`config.mk`:
```
export PLATFORM = ihp-sg13g2
export DESIGN_NAME = temp
export DESIGN_NICKNAME = d
export VERILOG_FILES = /design/src/rtl/temp.sv
export SDC_FILE = /design/constraint.sdc
export NUM_CORES = 1
export LEC_CHECK = 0
export BUFFER_PORTS_ARGS = -buffer_cell sg13g2_buf_2
export CORE_AREA = 22 22 85 88
export DETAILED_ROUTE_END_ITERATION = 8
export DIE_AREA = 0 0 107 110
export RECOVER_POWER = 25
export SYNTH_ARGS = -nofsm -noshare
export SYNTH_HDL_FRONTEND = slang
export SYNTH_SLANG_ARGS = --single-unit
```
`constraint.sdc`:
```
create_clock -name clk -period 1 [get_ports clk]
set_input_delay 0.1 -clock clk [delete_from_list [all_inputs] [get_ports clk]]
set_output_delay 0.1 -clock clk [all_outputs]
set_load 0.1 [all_outputs]
```
`src/rtl/temp.sv`:
```
// Single WIDTH-bit holding register: synchronous active-low clear, load on loadTemp, else hold.
// saida is driven straight from the flop, so it only ever moves on a rising clk edge.
module temp #(
  parameter int unsigned            WIDTH       = 16,
  parameter logic [WIDTH-1:0]       RESET_VALUE = '0
) (
  input  logic             clk,
  input  logic             reset,
  input  logic             loadTemp,
  input  logic [WIDTH-1:0] entrada,
  output logic [WIDTH-1:0] saida
);

  logic [WIDTH-1:0] stored;

  // Reset outranks load, and load outranks hold.
  always_ff @(posedge clk) begin
    if (!reset)        stored <= RESET_VALUE;
    else if (loadTemp) stored <= entrada;
  end

  assign saida = stored;

endmodule

```
==> flow_summary.toml, run 1 <==
[route]
vias = 485
drtPass1Iterations = 2
wl_per_cell_um = 23.7
initialDrtViolationCount = 8
routed_wl_um = 2530
postRouteAntennaNets = 0
drcViolationCount = 0
via_per_inst = 4.53

[synthesis]
yosys.area_share.simple = 0.109
synth_compound_area_frac = 0
synth_warnings = 1
synth_comb_area_leader = "multiplexers"
ys_seq_elements = 16
seq_area_frac_synth = 0.587
synth_xor_xnor_area_share = 0
netlist_instances = 52
synth_mux_area_frac = 0.226
yosysUniqueCellTypes = 7
avgSynthCellArea_um2 = 25.7
syn-cell-area_mm2 = 0.00134

[grt]
grt_usage = 0.0323
antenna_found_initial = 0
gr-total-overflow = 0
grt_pass1_wl_um = 3860
grt_pass1_vias = 571
grt_start_max_net_pins = 9

[worst_setup_path]
cpPeakStageDelay_ns = 0.22
critPathTopFamily = "buffers and inverters"
rr_worst_depth = 2
cp_max_fo = 2
worstSetupStartpointType = "flop"
cp-end-kind = "output pin"
path_cells = "buf_2"
worstSetupPathType = "reg -> out"
worst-path-buf-inv = 1
worstPathRequired_ns = 0.90
cp_num_cells = 1
arrival_ns = 0.60
critPathSlowestCell = "buf_2"

[finish]
stdcell_area_mm2 = 0.00173
multiInputGateArea_um2 = 446
register_area_um2 = 784
final_common_cell = "buf_2"
layout_common_cells = "buf_2 (38), and2_1 (16), dfrbpq_1 (16), tiehi (16), mux2_1 (10)"
fill_cells = 259
diodes = 0
largest_reg_flops = 16
layout.nets = 128
layout-drive-gt1-share = 0.411
syn_to_final_growth_pct = 29.3

[sta]
drv_slew = 0
rsz0062_at_grt = "no"
maxSlewHeadroom = 0.902
fin_skew_ns = 0
fanout_violations = 0
fmaxAchievable_mhz = 1430
finalHoldViolCount = 0
post-route-period-util = 0.699
final.setup.tns_ns = 0
worst_slew_pin_slew_ns = 0.247
period_minus_slack_ns = 0.699
setup_violations = 0

[pwr]
p_comb_frac = 0.180
seqPwrFrac = 0.654
ir_drop_mv = 4.12
p_int_w = 0.00109
power.share.switching = 0.223
p_sw_w = 0.000312
clock_power_share = 0.166
p_leak_nw = 152
power_density_mw_per_mm2 = 810

[cts]
htree_levels = 2
hold_buffers = 0
root_buffer = "buf_2"
cts_resized = 0
cts_setup_buffers = 0
clockBufferDepth = 2
cts_sinks = 16
clkTransAtPathRegs_ns = 0.05
clk_latency_ns = 0.18
cts_inserted_buffers = 5
tritoncts = "built"

[hold_path]
hold_path.class = "in -> reg"
min_path_cells = 2

[outcome]
status = "complete, no violations"

[floorplanning]
dieHeight_um = 110
die_area_mm2 = 0.0118
die_w_um = 107
io_pins = 35
initial_core_util = 0.330
placement_rows = 17
tap_cells = 0
core_area_mm2 = 0.00404

[job]
cap_violations = 0

[place]
gp_congestion = 0.532
post-dp-hpwl_um = 2150
portBuffers = 34
place_area_mm2 = 0.00169
cells in the mapped netlist (all sizes together):
| cell type | n | area (um2) |
|---|---|---|
| mux2 | 16 | 301 |
| buf | 3 | 98.0 |
| dfrbpq | 16 | 784 |
| tiehi | 1 | 7.26 |
| and2 | 16 | 145 |
layout make-up:
cell class,count,share of cell area
Clock buffer,5,0.0263
Timing Repair Buffer,38,0.194
Sequential cell,16,0.454
Tie cell,16,0.0672
Multi-Input combinational cell,32,0.258
power groups by stage:
stage	sequential (W)	combinational, W	clock, W
4_1_cts	0.000915	0.000254	0.000243
3_5_place_dp	0.000927	0.000254	0
3_3_place_gp	0.000925	0.000251	0
6_report	0.000914	0.000251	0.000233
5_1_grt	0.000916	0.000265	0.000269
2_1_floorplan	0.00105	0.0000836	0
kinds of logic after synthesis:
family | Yosys count
buffers and inverters | 3
DFF | 16
muxes | 16
other | 1
and+or+nand+nor | 16
path summary, 6_finish.rpt:
kind | start | endpoint | slack [ns]
setup reg to reg | saida[1]$_SDFFE_PN0P_ | saida[1]$_SDFFE_PN0P_ | 0.49
hold / removal | reset | saida[2]$_SDFFE_PN0P_ | 0.08
hold reg to reg | saida[11]$_SDFFE_PN0P_ | saida[11]$_SDFFE_PN0P_ | 0.39
setup / recovery | saida[10]$_SDFFE_PN0P_ | saida[10] | 0.30
layer usage:
| layer | global-route usage | routed length (um) | vias to the layer above |
|---|---|---|---|
| Metal5 | 0 | 0 | - |
| Metal3 | 0.0599 | 1370 | 0 |
| Metal1 | - | - | 279 |
| Metal2 | 0.0703 | 1160 | 206 |
| Metal4 | 0 | 0 | 0 |
per-stage QoR:
step,hold WS [ns],instances,worst slack [ns],util,power (W)
global route,0.0581,107,0.251,0.427,0.00145
floorplan,0.187,67,0.156,-,0.00113
CTS,0.0716,107,0.281,0.428,0.00141
finish,0.0785,107,0.301,0.427,0.00140
global placement,0.264,102,0.268,0.417,0.00118
detailed placement,0.269,102,0.234,0.417,0.00118
Power figures use the tool's default switching activity.
==> run 2: changes to the inputs <==
- ABC_AREA: unset -> 1
- PLACE_DENSITY: unset -> 0.71
- clock period: 1 -> 0.8 ns (I/O delays scaled with it)
==> run 2 against run 1 <==
Effect of this change: synthesized area increased by 28%; total power increased by 32%; clock-buffer cell count unchanged; sequential power increased by 26%; hold slack got worse by 0.0040 ns; via count increased by 48%; utilization increased by 8.5 points; first-iteration DRC count increased to 4.0 times the previous value; cell area increased by 20%.
==> flow_summary.toml, run 2 <==
[pwr]
power_density_mw_per_mm2 = 889
ir_drop_mv = 10.5
p_leak_nw = 130

[synthesis]
netlist_instances = 118
synth_warnings = 1
avgSynthCellArea_um2 = 14.5
ys_seq_elements = 16
synth_top_area_share = 0.458
yosys.area.top_type = "dfrbpq_1"
synth_most_common_cell = "nand2_1"
synth_area_leaders = "dfrbpq_1 (46%), nand2_1 (16%), inv_1 (10%), buf_16 (8.0%), nor2b_2 (7.4%)"
yosysUniqueCellTypes = 10
syn-cell-area_mm2 = 0.00171
seq_area_frac_synth = 0.458
synth_flop_cell = "dfrbpq_1"
synth_commonest_cells = "nand2_1 (38), inv_1 (32), dfrbpq_1 (16)"

[sta]
setup_violations = 0
fanout_violations = 0
fin_skew_ns = 0
period_minus_slack_ns = 0.675
whs_ns = 0.0745
rsz0062_at_grt = "no"
maxSlewHeadroom = 0.912
setup_slack_ns = 0.125
finalHoldViolCount = 0
final.setup.tns_ns = 0
fmaxAchievable_mhz = 1480
worst_slew_pin_slew_ns = 0.221
post-route-period-util = 0.844
drv_slew = 0

[floorplanning]
die_w_um = 107
dieHeight_um = 110
placement_rows = 17
die_area_mm2 = 0.0118
tap_cells = 0
core_area_mm2 = 0.00404
io_pins = 35
initial_core_util = 0.423

[place]
portBuffers = 34
place_area_mm2 = 0.00203
place_ws_ns = 0.108
gp_congestion = 0.513
post-dp-hpwl_um = 2530
place_inst = 169

[cts]
root_buffer = "buf_2"
cts_inserted_buffers = 5
cts_resized = 0
cts_sinks = 16
clkTransAtPathRegs_ns = 0.05
htree_levels = 2
hold_buffers = 0
clockBufferDepth = 2
tritoncts = "built"
cts_setup_buffers = 0
clk_latency_ns = 0.18

[finish]
fill_cells = 250
stdcell_area_mm2 = 0.00207
layout-drive-gt1-share = 0.345
syn_to_final_growth_pct = 21.1
layout_common_cells = "buf_2 (39), nand2_1 (38), inv_1 (32)"
final_cells = 174
diodes = 0
layout.nets = 195
final_common_cell = "buf_2"
largest_reg_flops = 16

[worst_setup_path]
rrSetupSlack_ns = 0.33
rr_startpoint = "saida[13]$_SDFFE_PN0P_"
critPathSlowestCell = "buf_2"
worstSetupPathType = "reg -> out"
critPathTopFamily = "buffers and inverters"
cp_max_fo = 2
cpPeakStageDelay_ns = 0.22
reg2reg_to = "saida[13]$_SDFFE_PN0P_"
path_cells = "buf_2"
worst-path-buf-inv = 1
arrival_ns = 0.59
worstSetupStartpointType = "flop"
rr_worst_depth = 3
cp-end-kind = "output pin"
cp_num_cells = 1
worstPathRequired_ns = 0.72

[route]
routed_wl_um = 2960
drcViolationCount = 0
vias = 718
via_per_inst = 4.13
initialDrtViolationCount = 32
wl_per_cell_um = 17.0
postRouteAntennaNets = 0
drtPass1Iterations = 4

[grt]
grt_usage = 0.0389
antenna_found_initial = 0
grt_pass1_vias = 844
gr-total-overflow = 0
grt_start_max_net_pins = 9
grt_pass1_wl_um = 4740

[hold_path]
min_path_cells = 3
hold_start = "reset"
hold_path.class = "in -> reg"
worst_hold_path.endpoint = "saida[0]$_SDFFE_PN0P_"

[outcome]
status = "complete, no violations"

[job]
cap_violations = 0
run 2: cell types whose count changed after synthesis:
cell | previous run | this run
inv_1 | 0 | 32
nor2b_2 | 0 | 10
buf_2 | 0 | 1
mux2_1 | 10 | 0
nand2_2 | 0 | 10
nor2b_1 | 0 | 6
buf_16 | 2 | 3
mux2_2 | 6 | 0
inv_16 | 0 | 1
nand2_1 | 0 | 38
and2_1 | 16 | 0
buf_1 | 1 | 0
run 2: kinds of logic (layout without fill, tap and decap cells):
kind of cell           after synthesis  count (layout)  synth area share
DFF                                 16              16             0.458
buffers and inverters               37              78             0.207
and+or+nand+nor                     64              64             0.331
other                                1              16           0.00424
run 2: per-layer routing:
layer | up-vias | wire length (um) | global-route usage
Metal3 | 0 | 1500 | 0.0726
Metal4 | 0 | 0 | 0
Metal1 | 428 | - | -
Metal5 | - | 0 | 0
Metal2 | 290 | 1460 | 0.0837
run 2: worst max-delay path by stage:
stage | start | to | slack [ns]
detailed placement | loadTemp | saida[9]$_SDFFE_PN0P_ | 0.11
finish | saida[11]$_SDFFE_PN0P_ | saida[11] | 0.13
floorplan | saida[10]$_SDFFE_PN0P_ | saida[10]$_SDFFE_PN0P_ | 0.01
global placement | loadTemp | saida[4]$_SDFFE_PN0P_ | 0.12
global route | saida[9]$_SDFFE_PN0P_ | saida[9] | 0.07
CTS | saida[11]$_SDFFE_PN0P_ | saida[11] | 0.10
run 2: cell type report:
type                       instances  area, um2  area share
sequential                        16        784       0.378
multi-input combinational         64        566       0.273
timing repair buffer              40        352       0.170
inverter                          33        209       0.101
tie                               16        116      0.0560
clock buffer                       5       45.4      0.0219
run 2: where the power goes:
group          switching, W  internal (W)
sequential        0.0000152       0.00114
clock              0.000163      0.000123
combinational      0.000281      0.000123
total              0.000460       0.00138
run 2: through the flow:
stage	power, W	util
after floorplan	0.00150	-
after global placement	0.00157	0.502
after detailed placement	0.00157	0.502
after CTS	0.00187	0.513
after global routing	0.00192	0.513
final	0.00184	0.513
==> run 3: changes to the inputs <==
- ABC_AREA: 1 -> 0
- PLACE_DENSITY: 0.71 -> unset
==> run 3 against run 2 <==
Effect of this change: flip-flop and latch count unchanged; global-route usage down 0.79 points; clock-buffer cell count unchanged; critical path type unchanged; hold slack worse by 0.015 ns; register-to-register slack worse by 0.03 ns; die area unchanged; largest power group unchanged.
==> flow_summary.toml, run 3 (synthesis results as in run 1) <==
[worst_setup_path]
critPathTopFamily = "buffers and inverters"
cpPeakStageDelay_ns = 0.22
worst-path-buf-inv = 1
cp-end-kind = "output pin"
cp_max_fo = 2
worstPathRequired_ns = 0.72
critPathSlowestCell = "buf_2"
worstSetupPathType = "reg -> out"
worstSetupStartpointType = "flop"
arrival_ns = 0.60
path_cells = "buf_2"

[grt]
top_usage_layer = "Metal2"
grt_start_max_net_pins = 9
grt_util_metal3 = 0.0589
globalRoutemetal2Util = 0.0654
grt_pass1_vias = 561
antenna_found_initial = 0
gr-total-overflow = 0
grt_usage = 0.0310
grtUsagemetal4 = 0
grt_pass1_wl_um = 3560

[floorplanning]
die_w_um = 107
core_area_mm2 = 0.00404
placement_rows = 17
dieHeight_um = 110
tap_cells = 0
io_pins = 35
die_area_mm2 = 0.0118
initial_core_util = 0.330

[place]
gp_congestion = 0.519
post-dp-hpwl_um = 2130
portBuffers = 34

[route]
initialDrtViolationCount = 6
wl_per_cell_um = 23.7
wl_metal4_um = 15
wl_metal2_um = 1120
drtPass1Iterations = 4
drcViolationCount = 0
routed_wl_um = 2540
vias = 483
postRouteAntennaNets = 0
metal3_length_um = 1400
via_per_inst = 4.51

[pwr]
p_leak_nw = 151
power_w = 0.00176
power_density_mw_per_mm2 = 1000
ir_drop_mv = 5.81

[cts]
clk_latency_ns = 0.18
clockBufferDepth = 2
clkTransAtPathRegs_ns = 0.05
tritoncts = "built"
hold_buffers = 0
htree_levels = 2
cts_sinks = 16
cts_inserted_buffers = 5
cts_setup_buffers = 0
root_buffer = "buf_2"
cts_resized = 0

[sta]
period_minus_slack_ns = 0.681
final.setup.tns_ns = 0
maxSlewHeadroom = 0.912
fanout_violations = 0
rsz0062_at_grt = "no"
fin_skew_ns = 0
fmaxAchievable_mhz = 1470
setup_violations = 0
drv_slew = 0
finalHoldViolCount = 0
worst_slew_pin_slew_ns = 0.220
post-route-period-util = 0.851

[finish]
final_common_cell = "buf_2"
layout.nets = 128
largest_reg_flops = 16
diodes = 0
layout_common_cells = "buf_2 (40), and2_1 (16), tiehi (16)"
layout-drive-gt1-share = 0.551
syn_to_final_growth_pct = 31.8

[hold_path]
hold_path.class = "in -> reg"

[outcome]
status = "complete, no violations"

[job]
cap_violations = 0
==> run 3: changes by cell type in the layout (fill, tap and decap cells not counted), moves of 4 or more <==
| cell | change |
|---|---|
| nand2_1 | -38 |
| buf_1 | -4 |
| and2_1 | +16 |
| dfrbpq_1 | -12 |
| nand2_2 | -10 |
| nor2b_1 | -6 |
| mux2_2 | +6 |
| nor2b_2 | -10 |
| inv_1 | -32 |
| dfrbpq_2 | +12 |
| mux2_1 | +10 |
==> run 3: routing by layer <==
layer / part of all wire / vias up
Metal4: 0.0059 / 0
Metal3: 0.55 / 4
Metal1: - / 278
Metal2: 0.44 / 201
Metal5: 0 / -
==> run 3: cell type report <==
class / count / area, um2
Timing Repair Buffer: 38 / 347
Clock buffer: 5 / 45.4
Multi-Input combinational cell: 32 / 446
Sequential cell: 16 / 806
Fill cell: 252 / 2280
Tie cell: 16 / 116
==> run 3: stage by stage <==
step / std cells / worst slack (ns) / hold slack, ns / area, um2 / util
after floorplan: 67 / 0.130 / 0.167 / 1470 / -
after global placement: 102 / 0.113 / 0.248 / 1720 / 0.426
after detailed placement: 102 / 0.109 / 0.252 / 1720 / 0.426
after CTS: 107 / 0.116 / 0.0558 / 1770 / 0.437
after global routing: 107 / 0.0681 / 0.0520 / 1760 / 0.436
final: 107 / 0.119 / 0.0598 / 1760 / 0.436
==> run 3: worst paths after layout <==
path | from | end | slack (ns) | depth (start not counted)
setup / recovery | saida[10]$_SDFFE_PN0P_ | saida[10] | 0.12 | 1
hold / removal | reset | saida[3]$_SDFFE_PN0P_ | 0.06 | 2
setup reg to reg | saida[1]$_SDFFE_PN0P_ | saida[1]$_SDFFE_PN0P_ | 0.30 | 2
hold reg to reg | saida[6]$_SDFFE_PN0P_ | saida[6]$_SDFFE_PN0P_ | 0.39 | 2
==> run 3: where the power goes <==
| group | total [W] | switching (W) | internal (W) |
|---|---|---|---|
| clock | 0.000291 | 0.000168 | 0.000123 |
| combinational | 0.000316 | 0.000207 | 0.000108 |
| sequential | 0.00115 | 0.0000135 | 0.00114 |
